[src/rtl/step_sequencer_if.sv]
// Command/status bundle between a move controller and the step sequencer.
// Latency: none (wires only).
// Backpressure: none; start/stepTick are single-cycle strobes, status is level/pulse.
//
// Signals:
//   stepTick, start, dir, halfStep, stepCount, abort : controller -> sequencer
//   coilOut, busy, done, remaining, position           : sequencer -> controller
interface step_sequencer_if #(
    parameter int CNT_W = 16
);
    logic             stepTick;
    logic             start;
    logic             dir;
    logic             halfStep;
    logic [CNT_W-1:0] stepCount;
    logic             abort;
    logic [3:0]       coilOut;
    logic             busy;
    logic             done;
    logic [CNT_W-1:0] remaining;
    logic [CNT_W-1:0] position;

    modport master (
        output stepTick, start, dir, halfStep, stepCount, abort,
        input  coilOut, busy, done, remaining, position
    );

    modport slave (
        input  stepTick, start, dir, halfStep, stepCount, abort,
        output coilOut, busy, done, remaining, position
    );
endinterface

[src/rtl/step_sequencer.sv]
// Stepper phase sequencer: runs a commanded move of N steps, driving a 4-coil pattern and tracking position.
// Latency: 1 clock from an accepted start or an executed stepTick to updated outputs.
// Backpressure: none; start is dropped outside IDLE and stepTick is dropped outside RUN.
//
// Ports:
//   clk  - rising-edge clock
//   rst  - synchronous active-high reset (overrides everything, including mid-move)
//   io   - step_sequencer_if.slave: stepTick/start/dir/halfStep/stepCount/abort in,
//          coilOut/busy/done/remaining/position out
module step_sequencer #(
    parameter int CNT_W = 16
) (
    input  logic               clk,
    input  logic               rst,
    step_sequencer_if.slave    io
);

    typedef enum logic [1:0] {
        IDLE = 2'd0,
        RUN  = 2'd1,
        DONE = 2'd2
    } state_t;

    state_t           state_q, state_d;
    logic [2:0]       ph_q, ph_d;
    logic             dir_q, dir_d;
    logic             half_q, half_d;
    logic [CNT_W-1:0] rem_q, rem_d;
    logic [CNT_W-1:0] pos_q, pos_d;
    logic [3:0]       coil_q, coil_d;
    logic [2:0]       ph_inc;

    // Even indices energise one coil, odd indices two adjacent coils,
    // so full-step (+/-2) keeps the drive type of the starting index.
    function automatic logic [3:0] coil_pattern(input logic [2:0] p);
        logic [3:0] c;
        case (p)
            3'd0:    c = 4'b0001;
            3'd1:    c = 4'b0011;
            3'd2:    c = 4'b0010;
            3'd3:    c = 4'b0110;
            3'd4:    c = 4'b0100;
            3'd5:    c = 4'b1100;
            3'd6:    c = 4'b1000;
            default: c = 4'b1001;
        endcase
        return c;
    endfunction

    always_ff @(posedge clk) begin
        if (rst) begin
            state_q <= IDLE;
            ph_q    <= 3'd0;
            dir_q   <= 1'b0;
            half_q  <= 1'b0;
            rem_q   <= '0;
            pos_q   <= '0;
            coil_q  <= 4'b0001;
        end else begin
            state_q <= state_d;
            ph_q    <= ph_d;
            dir_q   <= dir_d;
            half_q  <= half_d;
            rem_q   <= rem_d;
            pos_q   <= pos_d;
            coil_q  <= coil_d;
        end
    end

    always_comb begin
        state_d = state_q;
        ph_d    = ph_q;
        dir_d   = dir_q;
        half_d  = half_q;
        rem_d   = rem_q;
        pos_d   = pos_q;
        ph_inc  = half_q ? 3'd1 : 3'd2;

        case (state_q)
            IDLE: begin
                if (io.start) begin
                    if (io.stepCount != '0) begin
                        state_d = RUN;
                        dir_d   = io.dir;
                        half_d  = io.halfStep;
                        rem_d   = io.stepCount;
                    end else begin
                        // Zero-length move still reports completion.
                        state_d = DONE;
                    end
                end
            end
            RUN: begin
                // Abort wins over a coincident tick: no step, remaining frozen.
                if (io.abort) begin
                    state_d = IDLE;
                end else if (io.stepTick) begin
                    ph_d  = dir_q ? (ph_q + ph_inc) : (ph_q - ph_inc);
                    pos_d = dir_q ? (pos_q + CNT_W'(1)) : (pos_q - CNT_W'(1));
                    rem_d = rem_q - CNT_W'(1);
                    if (rem_q == CNT_W'(1)) begin
                        state_d = DONE;
                    end
                end
            end
            DONE: begin
                state_d = IDLE;
            end
            default: begin
                state_d = IDLE;
            end
        endcase

        // Pattern follows the next index so coilOut changes on the same edge as ph.
        coil_d = coil_pattern(ph_d);
    end

    assign io.coilOut   = coil_q;
    assign io.busy      = (state_q == RUN);
    assign io.done      = (state_q == DONE);
    assign io.remaining = rem_q;
    assign io.position  = pos_q;

endmodule
[src/flat_wrapper.sv]
// flat-port wrapper written by rule: the top's interface ports become plain ports
module step_sequencer_flat 
#(
    parameter int CNT_W = 16
)
  (clk, rst, io_stepTick, io_start, io_dir, io_halfStep, io_stepCount, io_abort, io_coilOut, io_busy, io_done, io_remaining, io_position);
  step_sequencer_if #(.CNT_W(CNT_W)) io_i ();
  input  logic clk;
  input  logic rst;
  input wire logic [$bits(io_i.stepTick)-1:0] io_stepTick;
  input wire logic [$bits(io_i.start)-1:0] io_start;
  input wire logic [$bits(io_i.dir)-1:0] io_dir;
  input wire logic [$bits(io_i.halfStep)-1:0] io_halfStep;
  input wire logic [$bits(io_i.stepCount)-1:0] io_stepCount;
  input wire logic [$bits(io_i.abort)-1:0] io_abort;
  output wire logic [$bits(io_i.coilOut)-1:0] io_coilOut;
  output wire logic [$bits(io_i.busy)-1:0] io_busy;
  output wire logic [$bits(io_i.done)-1:0] io_done;
  output wire logic [$bits(io_i.remaining)-1:0] io_remaining;
  output wire logic [$bits(io_i.position)-1:0] io_position;
  assign io_i.stepTick = io_stepTick;
  assign io_i.start = io_start;
  assign io_i.dir = io_dir;
  assign io_i.halfStep = io_halfStep;
  assign io_i.stepCount = io_stepCount;
  assign io_i.abort = io_abort;
  assign io_coilOut = io_i.coilOut;
  assign io_busy = io_i.busy;
  assign io_done = io_i.done;
  assign io_remaining = io_i.remaining;
  assign io_position = io_i.position;
  step_sequencer #(.CNT_W(CNT_W)) u_core (.clk(clk), .rst(rst), .io(io_i));
endmodule
[config.mk]
export PLATFORM = asap7
export DESIGN_NAME = step_sequencer_flat
export DESIGN_NICKNAME = d
export VERILOG_FILES = /design/src/rtl/step_sequencer_if.sv /design/src/rtl/step_sequencer.sv /design/src/flat_wrapper.sv
export SDC_FILE = /design/constraint.sdc
export NUM_CORES = 1
export LEC_CHECK = 0
export BUFFER_PORTS_ARGS = -buffer_cell BUFx2_ASAP7_75t_R
export CORE_AREA = 1.5 1.5 10.2 10.4
export CORNER = BC
export DETAILED_ROUTE_END_ITERATION = 6
export DIE_AREA = 0 0 11.7 11.9
export PLACE_DENSITY = 0.86
export SLEW_MARGIN = 15
export SYNTH_ARGS = -nofsm -noshare
export SYNTH_HDL_FRONTEND = slang
export SYNTH_SLANG_ARGS = --single-unit
[constraint.sdc]
# times in ps, capacitances in fF
create_clock -name clk -period 485 [get_ports clk]
set_input_delay 48.5 -clock clk [delete_from_list [all_inputs] [get_ports clk]]
set_output_delay 48.5 -clock clk [all_outputs]
set_load 2 [all_outputs]
# Yosys cells after proc, flatten, opt, wreduce, memory -nomap -nowiden
# Cells that the tools add are included.
word_totals:
  regBits: 43
  word_cells: 54
op_classes:
  n_addsub: 5
  n_eq_ne: 15
  mux: 18
  n_bitwise: 1
  n_reduce_logical: 8
ops:
  columns: ["operator", "n"]
  rows:
  - ["$mux W16", 5]
  - ["$pmux W16 S2", 1]
  - ["$sub A16 B1 Y16 const B", 2]
  - ["$pmux W4 S7", 1]
  - ["$add A16 B1 Y16 const B", 1]
  - ["$eq A16 B1 Y1 const B", 1]
  - ["$reduce_bool A16 Y1", 1]
  - ["$mux W2", 6]
  - ["$mux W3", 4]
  - ["$eq A3 B3 Y1 const B", 3]
  - ["$reduce_and A3 Y1", 3]
  - ["$eq A3 B2 Y1 const B", 2]
  - ["$ne A2 B2 Y1 const B", 3]
  - ["$reduce_and A5 Y1", 1]
  - ["$pmux W2 S2", 1]
  - ["$add A3 B3 Y3", 1]
  - ["$eq A3 B1 Y1 const B", 1]
  - ["$logic_not A3 Y1", 1]
  - ["$ne A3 B2 Y1 const B", 1]
  - ["$ne A3 B3 Y1 const B", 1]
  - ["$sub A3 B3 Y3", 1]
  - ["$eq A2 B1 Y1 const B", 1]
  - ["$eq A2 B2 Y1 const B", 1]
  - ["$logic_not A2 Y1", 1]
  - ["other kinds (3)", 3]

# Longest topological paths before layout
# Gate-level depths: netlist of run 1.
logic_depth:
  depth_word: 8
  ltp_mapped: 10

# Least setup slack after synthesis of run 1
# Ideal clock, no wire load.
synth_timing:
  kind: "register -> register"
  start: "register u_core.dir_q"
  end: "register u_core.pos_q[6] (netlist: u_core.io.position[6])"
  setup_ps: 15.1
  t_arrival_ps: 279.9
  required_time_ps: 469.9
  slack_ps: 190.0
  path_stages_with_launch: 11
  cell_sequence: "DFFHQNx1 -> BUFx2 -> INVx1 -> BUFx2 -> FAx1 -> INVx1 -> OR4x1 -> AO22x1 -> XNOR2x2 -> AND3x1 -> OA21x2"
synth_via:
  elab_chain_cells: 1
synth_rtl:
  columns: ["element", "line_no", "text"]
  rows:
  - ["start: declaration", "step_sequencer.sv:26", "logic dir_q, dir_d;"]
  - ["start signal: assignment", "step_sequencer.sv:62", "dir_q <= dir_d;"]
  - ["$mux W16", "step_sequencer.sv:99", "pos_d = dir_q ? (pos_q + CNT_W'(1)) : (pos_q - CNT_W'(1));"]
  - ["end signal: assignment", "step_sequencer.sv:65", "pos_q <= pos_d;"]
  - ["end: declaration", "step_sequencer.sv:29", "logic [CNT_W-1:0] pos_q, pos_d;"]
# No other way between the ends.
# A chain may end at the register's enable or synchronous reset.

# Final worst setup path of run 1
layout_timing:
  start: "register u_core.state_q[0]"
  end: "output port io_busy"
layout_via:
  elab_chain_cells: 1
layout_rtl:
  columns: ["element", "line_no", "text"]
  rows:
  - ["start: declaration", "step_sequencer.sv:24", "state_t state_q, state_d;"]
  - ["start signal: assignment", "step_sequencer.sv:60", "state_q <= state_d;"]
  - ["$eq A2 B1 Y1", "step_sequencer.sv:119", "assign io.busy = (state_q == RUN);"]
  - ["end: declaration", "flat_wrapper.sv:17", "output wire logic [$bits(io_i.busy)-1:0] io_busy;"]
# No other way between the ends.

==> run summary, run 1 <==
Clock network
* **Num CTS Buffers** 5
* **deepest level of the CTS H-tree** 2
* **clock slew seen by the registers of the worst setup and hold paths** 33 ps
* **largest buffer count on any clock path** 2
* **Root Driver** BUFx2
* **number of buffers inserted by hold repair at cts** 0
* **post-CTS setup-driven buffer insertion count** 0
* **clock sink count** 43
* **clock tree from TritonCTS** done
* **clock insertion delay at the later pin of the skew report** 42 ps
* **CTS resizes** 0

Worst setup path
* **Setup CP Type** flip-flop to output port
* **CP Capture Type** output port
* **element type at the critical path start** flip-flop
* **cell family contributing the most delay on the critical path** buffers and inverters
* **Critical Path, Cell by Cell** INVx1 -> NAND2x1 -> INVx1 -> BUFx2
* **standard cell with the maximum stage delay on the critical path** INVx1
* **WP buf/inv** 3
* **Worst path most repeated cell** INVx1
* **Critical Path Fanout Max** 22
* **delay of the slowest critical-path stage** 63 ps
* **Critical Path RT** 437 ps
* **data arrival time of the worst path** 285 ps

Placement
* **Buffers on Ports** 60
* **post-detailed-placement half-perimeter wirelength** 716 µm
* **pre-CTS setup slack** 185 ps
* **final weighted congestion in routability-driven placement** 0.579
* **total placed instance area** 48.8 µm²

Logic synthesis
* **count of mapped cells out of synthesis** 387
* **cell type with the largest total area after synthesis** DFFHQNx1
* **cell types with the largest area share after synthesis** DFFHQNx1, AO21x1, INVx1
* **most frequent cell after synthesis** INVx1
* **Cell variety after synth** 39
* **mean instance size in the synthesized netlist** 0.117 µm²
* **share of async-settable or async-resettable flops after synthesis** 0
* **top cells by instance count after synthesis** INVx1, DFFHQNx1, AO21x1
* **nets in the synthesized netlist** 412
* **synthesized area** 45.1 µm²
* **main flop type after synthesis** DFFHQNx1
* **number of warning messages in the yosys log** 1
* **Yosys reg bits** 43
* **portion of the post-synthesis area used by sequential elements** 0.278
* **proportion of netlist area held by the largest area contributor** 0.278

Power and ir drop
* **Leakage Power** 31.3 nW
* **portion of total power attributed to combinational logic** 0.357
* **IR Drop Worst-Case VDD** 2.51 mV
* **NetSw** 131 µW
* **share of power burned in registers** 0.446
* **clock share of power** 0.197
* **total power** 364 µW
* **power density over the cells** 7350 mW/mm²
* **internal power** 234 µW
* **switching part of the total** 0.358

Timing
* **Final TNS setup** 0 ps
* **worst-margin pin slew** 168 ps
* **total of endpoints with negative setup slack in the final report** 0
* **maximum clock frequency** 3.00 GHz
* **slew margin rel.** 0.475
* **part of the cycle the worst path needs** 0.688
* **hold violation count in the final report** 0
* **number of max-slew violations in the final report** 0
* **setup repair after global routing missed its margin** false
* **minimum period implied by the final worst setup slack** 334 ps
* **final worst slack** 151 ps
* **clk_skew** 4.11 ps

Status
* **result of the run** finished, final reports clean

Die
* **FP Rows** 32
* **Placeable Area** 74.6 µm²
* **effective utilization at floorplan** 0.604
* **Die Footprint** 139 µm²
* **Die Ht** 11.9 µm
* **horizontal extent of the die** 11.7 µm
* **ports placed on the boundary** 61

GRT
* **GRT Total Usage** 0.0826
* **maximum number of pins on one net before global-route repair** 33
* **wire length of the first global-routing pass** 1530 µm
* **via count of the first global-routing pass** 3311
* **final global-route overflow total** 0

Layout
* **number of filler instances in the final layout** 420
* **number of nets in the finished design** 449
* **count of antenna diodes in the layout** 0
* **signed area change from the synthesized netlist to the final layout** 9.80%
* **fraction of final layout cells sized beyond drive strength 1** 0.336
* **final standard cell area without fillers** 49.5 µm²

Routing
* **Post-Route WL** 961 µm
* **DR vias** 3800
* **via count normalized by instance count** 7.77
* **number of nets with antenna violations after detailed routing** 0
* **number of remaining DRC errors** 0
* **Routed wire per std cell** 1.97 µm
* **Iteration-0 DRC Markers** 97
* **Detailed Routing Iterations Pass 1** 4

Hold path
* **path type of the worst min-delay path** input pin to flip-flop

Flow run
* **maximum capacitance violations** 0

==> registers in the layout, summed over array words and instances (netlist names) <==
name / flops
u_core.ph_q: 3
u_core.half_q: 1
u_core.io.coilOut: 4
u_core.io.position: 16
u_core.state_q: 2
u_core.io.remaining: 16
u_core.dir_q: 1
==> stage by stage <==
step                      hold WS [ps]  std cells   util
final                             24.8        489  0.663
after global routing              22.9        489  0.663
after floorplan                   45.5        387      -
after global placement            46.4        481  0.654
after detailed placement          47.9        481  0.654
after CTS                         24.1        489  0.663
==> layout make-up <==
cell class | count | area [µm²] | share of cell area
clock buffers | 6 | 0.481 | 0.00972
flip-flops and latches | 43 | 12.5 | 0.253
inverters | 55 | 2.42 | 0.0489
multi-input cells | 258 | 27.6 | 0.557
clock inverters | 2 | 0.190 | 0.00383
well taps | 64 | 1.87 | 0.0377
repair buffers | 61 | 4.46 | 0.0901
==> path summary, 6_finish.rpt <==
check                                           start                                    to  slack, ps  cells after the start
hold reg to reg   u_core.io.position[15]$_SDFFE_PP0P_   u_core.io.position[15]$_SDFFE_PP0P_         49                      2
setup reg to reg       u_core.state_q[0]$_SDFFE_PP0P_  u_core.io.remaining[11]$_SDFFE_PP0P_        174                      7
hold / removal                                 io_dir             u_core.dir_q$_SDFFE_PP0P_         25                      2
setup / recovery       u_core.state_q[0]$_SDFFE_PP0P_                               io_busy        151                      4
==> kinds of logic after synthesis <==
logic type,count (synthesis),share of synthesized area
flip-flops,43,0.278
buffers and inverters,86,0.111
AO/OA/AOI/OAI,98,0.243
adder cells (fa/ha/maj),2,0.00905
XOR/XNOR,14,0.0498
AND/OR/NAND/NOR,144,0.309
==> per-layer routing <==
| metal | vias to the layer above | GRT usage | wire [µm] |
|---|---|---|---|
| M1 | 1430 | - | - |
| M2 | 2025 | 0.178 | 331 |
| M3 | 299 | 0.170 | 471 |
| M4 | 46 | 0.0288 | 119 |
| M5 | 0 | 0.0232 | 38 |
| M6 | 0 | 0 | 0 |
| M7 | - | 0 | 0 |
==> power groups by stage <==
stage                     registers, mW  logic [mW]  clock network [mW]
final                             0.162       0.130              0.0718
after global routing              0.163       0.135              0.0751
after CTS                         0.162       0.129              0.0718
after detailed placement          0.167       0.129                   0
after global placement            0.167       0.127                   0
after floorplan                   0.161       0.117                   0
==> placed cells by master, fill, tap and decap left out, drive strengths merged, types with 6 or more instances in the layout <==
master / Yosys / routed
BUF: 31 / 67
INV: 55 / 57
DFFHQN: 43 / 43
AO21: 33 / 33
AND2: 27 / 27
AND3: 19 / 19
NAND2: 17 / 17
AND4: 17 / 17
AOI21: 15 / 15
OR4: 14 / 14
OAI21: 13 / 13
OR3: 13 / 13
XNOR2: 12 / 12
OA21: 11 / 11
OR5: 10 / 10
NOR2: 8 / 8
OA211: 8 / 8
AND5: 8 / 8
OR2: 7 / 7
AO32: 6 / 6
(Power assumes the default switching activity.)
==> inputs of run 2 (changes only) <==
--- a/config.mk
+++ b/config.mk
@@ -6,11 +6,11 @@
 export NUM_CORES = 1
 export LEC_CHECK = 0
 export BUFFER_PORTS_ARGS = -buffer_cell BUFx2_ASAP7_75t_R
-export CORE_AREA = 1.5 1.5 10.2 10.4
+export CORE_AREA = 1.5 1.5 11 11.2
 export CORNER = BC
 export DETAILED_ROUTE_END_ITERATION = 6
-export DIE_AREA = 0 0 11.7 11.9
-export PLACE_DENSITY = 0.86
+export DIE_AREA = 0 0 12.5 12.7
+export PLACE_DENSITY = 0.77
 export SLEW_MARGIN = 15
 export SYNTH_ARGS = -nofsm -noshare
 export SYNTH_HDL_FRONTEND = slang
==> constraint.sdc (replaced) <==
# times in ps, capacitances in fF
create_clock -name clk -period 270 [get_ports clk]
set_input_delay 27 -clock clk [delete_from_list [all_inputs] [get_ports clk]]
set_output_delay 27 -clock clk [all_outputs]
set_load 2 [all_outputs]
==> run 2 against run 1 <==
Compared with the run above:
- first-iteration DRC count fell by 12%
- hold slack got worse by 22 ps
- power grew 110%
- count of clock-buffer cells in the layout up 2
- combinational power up 84%
- via count fell by 1.4%
- wire length rose by 1.6%
- register-to-register slack worse by 140 ps
==> run summary, run 2 (synthesis gave the netlist of run 1 again) <==
GRT
* **GRT Total Usage** 0.0742
* **final global-route overflow total** 0
* **maximum number of pins on one net before global-route repair** 29
* **routing usage on M2** 0.172
* **global route hottest layer** M2
* **M4 demand-to-capacity share in global routing** 0.0260
* **M3 layer usage reported by global route** 0.146
* **via count of the first global-routing pass** 3360
* **wire length of the first global-routing pass** 1570 µm

Die
* **horizontal extent of the die** 12.5 µm
* **Placeable Area** 89.3 µm²
* **FP Rows** 35
* **ports placed on the boundary** 61
* **effective utilization at floorplan** 0.505
* **Die Footprint** 159 µm²
* **Die Ht** 12.7 µm

Power and ir drop
* **clock share of power** 0.312
* **portion of total power attributed to combinational logic** 0.310
* **switching part of the total** 0.308
* **NetSw** 237 µW
* **IR Drop Worst-Case VDD** 5.15 mV
* **total power** 769 µW
* **internal power** 532 µW
* **share of power burned in registers** 0.377
* **Leakage Power** 33.5 nW
* **power density over the cells** 14900 mW/mm²

Placement
* **final weighted congestion in routability-driven placement** 0.543
* **post-detailed-placement half-perimeter wirelength** 723 µm
* **pre-CTS setup slack** 20.2 ps
* **placed cell count** 498
* **total placed instance area** 50.1 µm²
* **Buffers on Ports** 60

Flow run
* **maximum capacitance violations** 0

Worst setup path
* **Critical Path Fanout Max** 6
* **Crit Reg-Reg Startpoint** u_core.io.position[1]$_SDFFE_PP0P_
* **Setup CP Type** flip-flop to flip-flop
* **element type at the critical path start** flip-flop
* **register-to-register setup slack** 33 ps
* **Critical Path RT** 304 ps
* **data arrival time of the worst path** 270 ps
* **CP Capture Type** flip-flop
* **destination of the worst register-to-register timing path** u_core.io.position[6]$_SDFFE_PP0P_
* **Worst Reg-to-Reg Cells** 7

Layout
* **final standard cell area without fillers** 51.5 µm²
* **number of nets in the finished design** 460
* **most used cells in the layout excluding fill and tap cells** BUFx2, INVx1, DFFHQNx1
* **non-filler instance count after layout** 506
* **signed area change from the synthesized netlist to the final layout** 14.3%
* **fraction of final layout cells sized beyond drive strength 1** 0.356
* **count of antenna diodes in the layout** 0
* **leading cell type in the layout, fill and taps excluded** BUFx2
* **total area of multi-input combinational cells** 27.6 µm²
* **sequential cell area in the final layout** 12.5 µm²
* **number of filler instances in the final layout** 482
* **core utilization of the finished layout** 0.577

Clock network
* **largest buffer count on any clock path** 2
* **deepest level of the CTS H-tree** 2
* **number of buffers inserted by hold repair at cts** 0
* **clock slew seen by the registers of the worst setup and hold paths** 33 ps
* **Num CTS Buffers** 5
* **post-CTS setup-driven buffer insertion count** 0
* **clock tree from TritonCTS** done
* **Root Driver** BUFx2
* **CTS resizes** 0
* **clock sink count** 43
* **clock insertion delay at the later pin of the skew report** 43 ps

Routing
* **via count normalized by instance count** 7.40
* **Iteration-0 DRC Markers** 85
* **Routed wire per std cell** 1.93 µm
* **DR vias** 3746
* **Detailed Routing Iterations Pass 1** 3
* **number of remaining DRC errors** 0
* **Post-Route WL** 976 µm
* **number of nets with antenna violations after detailed routing** 0

Timing
* **slew margin rel.** 0.732
* **number of max-slew violations in the final report** 0
* **maximum clock frequency** 4.23 GHz
* **Hold Slack** 2.57 ps
* **hold violation count in the final report** 0
* **Final TNS setup** 0 ps
* **worst-margin pin slew** 85.7 ps
* **minimum period implied by the final worst setup slack** 237 ps
* **setup repair after global routing missed its margin** false
* **clk_skew** 3.80 ps
* **final worst slack** 33.4 ps
* **total of endpoints with negative setup slack in the final report** 0
* **part of the cycle the worst path needs** 0.876

Hold path
* **Worst Hold End** u_core.dir_q$_SDFFE_PP0P_
* **path type of the worst min-delay path** input pin to flip-flop
* **hold path depth** 2
* **startpoint of the lowest-slack hold path** io_dir

Status
* **result of the run** finished, final reports clean

## run 2: metal layers
metal,vias up,routed length (µm)
M1,1452,-
M2,1991,360
M3,253,476
M4,48,103
M5,2,35
M6,0,0
M7,-,0
## run 2: worst max path at each step
stage,cells past startpoint,start,to
2_1_floorplan,10,u_core.dir_q$_SDFFE_PP0P_,u_core.io.position[6]$_SDFFE_PP0P_
3_3_place_gp,7,io_stepCount[0],u_core.io.remaining[6]$_SDFFE_PP0P_
3_5_place_dp,7,io_stepCount[0],u_core.io.remaining[6]$_SDFFE_PP0P_
4_1_cts,7,u_core.io.position[1]$_SDFFE_PP0P_,u_core.io.position[6]$_SDFFE_PP0P_
5_1_grt,7,u_core.io.position[1]$_SDFFE_PP0P_,u_core.io.position[6]$_SDFFE_PP0P_
6_report,7,u_core.io.position[1]$_SDFFE_PP0P_,u_core.io.position[6]$_SDFFE_PP0P_
## run 2: power groups by stage
stage	logic (mW)	registers [mW]	clock network, mW
after floorplan	0.211	0.289	0
after global placement	0.236	0.299	0
after detailed placement	0.238	0.299	0
after CTS	0.238	0.290	0.239
after global routing	0.249	0.292	0.247
final	0.239	0.290	0.240
## run 2: layout make-up
cell class / instances / area share
Multi-Input combinational cell: 258 / 0.535
Clock buffer: 8 / 0.0286
Sequential cell: 43 / 0.243
Inverter: 55 / 0.0475
Tap cell: 70 / 0.0396
Timing Repair Buffer: 72 / 0.106
## run 2: worst max-delay path: stages, from the launching register on
cell and delay [ps]:
DFFHQNx1 59, FAx1 30, INVx1 18, OR4x1 33, AO22x1 29, XNOR2x2 25
AND3x1 18, OA21x2 15
==> inputs of run 3 (changes only) <==
--- a/config.mk
+++ b/config.mk
@@ -5,12 +5,14 @@
 export SDC_FILE = /design/constraint.sdc
 export NUM_CORES = 1
 export LEC_CHECK = 0
+export ABC_AREA = 1
 export BUFFER_PORTS_ARGS = -buffer_cell BUFx2_ASAP7_75t_R
-export CORE_AREA = 1.5 1.5 11 11.2
+export CORE_AREA = 1.5 1.5 11.6 11.8
 export CORNER = BC
 export DETAILED_ROUTE_END_ITERATION = 6
-export DIE_AREA = 0 0 12.5 12.7
-export PLACE_DENSITY = 0.77
+export DIE_AREA = 0 0 13.1 13.3
+export PLACE_DENSITY = 0.78
+export REMOVE_ABC_BUFFERS = 1
 export SLEW_MARGIN = 15
 export SYNTH_ARGS = -nofsm -noshare
 export SYNTH_HDL_FRONTEND = slang
==> run 3 against run 2 <==
Compared with the run above:
- sequential power is essentially flat
- clock skew rose by 0.32 ps
- maximum frequency up 4.2%
- die area is 9.8% higher
- area after synthesis increased by 16%
- first-iteration DRC count decreased by 32%
- critical path depth grew 1
- setup slack improved by 9.5 ps
- register-to-register slack better by 9 ps
- via count decreased by 0.72%
- non-clock buffer count increased by 4
- power rose by 13%
==> run summary, run 3 <==
Status
* **result of the run** finished, final reports clean

Layout
* **leading cell type in the layout, fill and taps excluded** BUFx2
* **most used cells in the layout excluding fill and tap cells** BUFx2, INVx1, NOR2x1
* **fraction of final layout cells sized beyond drive strength 1** 0.356
* **total area of multi-input combinational cells** 34.7 µm²
* **number of nets in the finished design** 541
* **final standard cell area without fillers** 59.3 µm²
* **sequential cell area in the final layout** 12.5 µm²
* **count of antenna diodes in the layout** 0
* **signed area change from the synthesized netlist to the final layout** 13.6%
* **number of filler instances in the final layout** 560

Power and ir drop
* **NetSw** 343 µW
* **switching part of the total** 0.393
* **IR Drop Worst-Case VDD** 5.10 mV
* **total power** 872 µW
* **Leakage Power** 38.0 nW
* **share of power burned in registers** 0.334
* **portion of total power attributed to combinational logic** 0.461
* **clock share of power** 0.204
* **internal power** 529 µW
* **power density over the cells** 14700 mW/mm²

Logic synthesis
* **most frequent cell after synthesis** INVx1
* **main flop type after synthesis** DFFHQNx1
* **proportion of netlist area held by the largest area contributor** 0.240
* **Yosys reg bits** 43
* **portion of the post-synthesis area used by sequential elements** 0.240
* **number of warning messages in the yosys log** 1
* **share of async-settable or async-resettable flops after synthesis** 0
* **synthesized area** 52.2 µm²
* **cell type with the largest total area after synthesis** DFFHQNx1
* **cell types with the largest area share after synthesis** DFFHQNx1, AOI21x1, NOR2x1
* **count of mapped cells out of synthesis** 449
* **top cells by instance count after synthesis** INVx1, NOR2x1, AOI21x1
* **mean instance size in the synthesized netlist** 0.116 µm²
* **Cell variety after synth** 28

Clock network
* **clock slew seen by the registers of the worst setup and hold paths** 33 ps
* **number of buffers inserted by hold repair at cts** 5
* **post-CTS setup-driven buffer insertion count** 0
* **clock sink count** 43
* **clock insertion delay at the later pin of the skew report** 43 ps
* **Root Driver** BUFx2
* **clock tree from TritonCTS** done
* **largest buffer count on any clock path** 2
* **deepest level of the CTS H-tree** 2
* **Num CTS Buffers** 5
* **CTS resizes** 0

Die
* **Placeable Area** 100 µm²
* **FP Rows** 37
* **Die Ht** 13.3 µm
* **Die Footprint** 174 µm²
* **ports placed on the boundary** 61
* **effective utilization at floorplan** 0.520
* **horizontal extent of the die** 13.1 µm

Placement
* **final weighted congestion in routability-driven placement** 0.526
* **Buffers on Ports** 60
* **post-detailed-placement half-perimeter wirelength** 817 µm
* **total placed instance area** 57.9 µm²

Timing
* **hold violation count in the final report** 0
* **minimum period implied by the final worst setup slack** 227 ps
* **clk_skew** 4.12 ps
* **worst-margin pin slew** 94.5 ps
* **number of max-slew violations in the final report** 0
* **maximum clock frequency** 4.40 GHz
* **slew margin rel.** 0.705
* **setup repair after global routing missed its margin** false
* **part of the cycle the worst path needs** 0.841
* **total of endpoints with negative setup slack in the final report** 0

Worst setup path
* **Worst Reg-to-Reg Cells** 8
* **data arrival time of the worst path** 265 ps
* **Crit Reg-Reg Startpoint** u_core.dir_q$_SDFFE_PP0P_
* **destination of the worst register-to-register timing path** u_core.io.coilOut[0]$_SDFF_PP1_
* **register-to-register setup slack** 43 ps
* **Critical Path, Cell by Cell** BUFx3 -> NOR2x1 -> FAx1 -> XOR2x2 -> NAND2x1 -> XOR2x2 -> NAND2x1 -> OA22x2
* **delay of the slowest critical-path stage** 49 ps
* **element type at the critical path start** flip-flop
* **Critical Path RT** 308 ps
* **standard cell with the maximum stage delay on the critical path** DFFHQNx1
* **Critical Path Fanout Max** 18
* **first element of the critical path** u_core.dir_q$_SDFFE_PP0P_
* **Setup CP Type** flip-flop to flip-flop
* **CP Capture Type** flip-flop

GRT
* **via count of the first global-routing pass** 3660
* **final global-route overflow total** 0
* **maximum number of pins on one net before global-route repair** 27
* **wire length of the first global-routing pass** 1660 µm
* **GRT Total Usage** 0.0718

Routing
* **wire length on M3** 498 µm
* **Detailed Routing Iterations Pass 1** 3
* **number of remaining DRC errors** 0
* **Routed wire per std cell** 1.68 µm
* **Iteration-0 DRC Markers** 58
* **wire length on M4** 85 µm
* **number of nets with antenna violations after detailed routing** 0
* **Post-Route WL** 993 µm
* **via count normalized by instance count** 6.29
* **DR vias** 3719
* **wire length the detailed router placed on M2** 380 µm

Hold path
* **startpoint of the lowest-slack hold path** io_dir
* **hold path depth** 3
* **path type of the worst min-delay path** input pin to flip-flop
* **Worst Hold End** u_core.dir_q$_SDFFE_PP0P_

Flow run
* **maximum capacitance violations** 0

## run 3: cells by family after synthesis
| family | Yosys count | share of synthesized area |
|---|---|---|
| compound gates | 148 | 0.306 |
| xor+xnor | 36 | 0.111 |
| fa+ha+maj | 2 | 0.00783 |
| buf+inv | 86 | 0.0942 |
| flops | 43 | 0.240 |
| simple gates | 134 | 0.240 |
## run 3: cell type report
class / instances / area share
multi-input combinational: 320 / 0.585
sequential: 43 / 0.212
timing repair buffer: 76 / 0.0962
inverter: 70 / 0.0531
tap: 74 / 0.0364
clock buffer: 7 / 0.0155
clock inverter: 1 / 0.00172
## run 3: worst max path at each step
stage / slack (ps) / depth (start not counted) / to
floorplan: -23 / 9 / u_core.io.position[6]$_SDFFE_PP0P_
global placement: 45 / 8 / u_core.io.position[6]$_SDFFE_PP0P_
detailed placement: 40 / 8 / u_core.io.coilOut[0]$_SDFF_PP1_
CTS: 42 / 9 / u_core.io.position[8]$_SDFFE_PP0P_
global route: 32 / 9 / u_core.io.position[8]$_SDFFE_PP0P_
finish: 43 / 8 / u_core.io.coilOut[0]$_SDFF_PP1_
## run 3: layer usage
layer | GRT usage | share of wire
M7 | 0 | 0
M6 | 0 | 0
M5 | 0.0176 | 0.029
M4 | 0.0272 | 0.086
M3 | 0.149 | 0.50
M2 | 0.154 | 0.38
## run 3: stage by stage
step / util / cells / setup slack [ps] / hold slack, ps / setup TNS (ps)
finish: 0.591 / 591 / 42.9 / 8.77 / 0
detailed placement: 0.577 / 578 / 40.0 / 42.3 / 0
global route: 0.591 / 591 / 31.6 / 6.08 / 0
floorplan: - / 433 / -23.2 / 21.7 / -218
CTS: 0.591 / 591 / 41.7 / 7.33 / 0
global placement: 0.577 / 578 / 45.2 / 43.0 / 0
## run 3: power groups by stage
stage | Sequential, mW | Clock (mW) | Combinational (mW)
after floorplan | 0.304 | 0 | 0.331
after global placement | 0.301 | 0 | 0.399
after detailed placement | 0.301 | 0 | 0.403
after CTS | 0.292 | 0.180 | 0.405
after global routing | 0.294 | 0.188 | 0.422
final | 0.292 | 0.178 | 0.402
## run 3: critical path: cells and delay by family, from the launching register on
family | cells | cell delay (ps)
compound gates | 1 | 20
xor+xnor | 2 | 57
fa+ha+maj | 1 | 21
buf+inv | 1 | 31
flops | 1 | 49
simple gates | 3 | 42
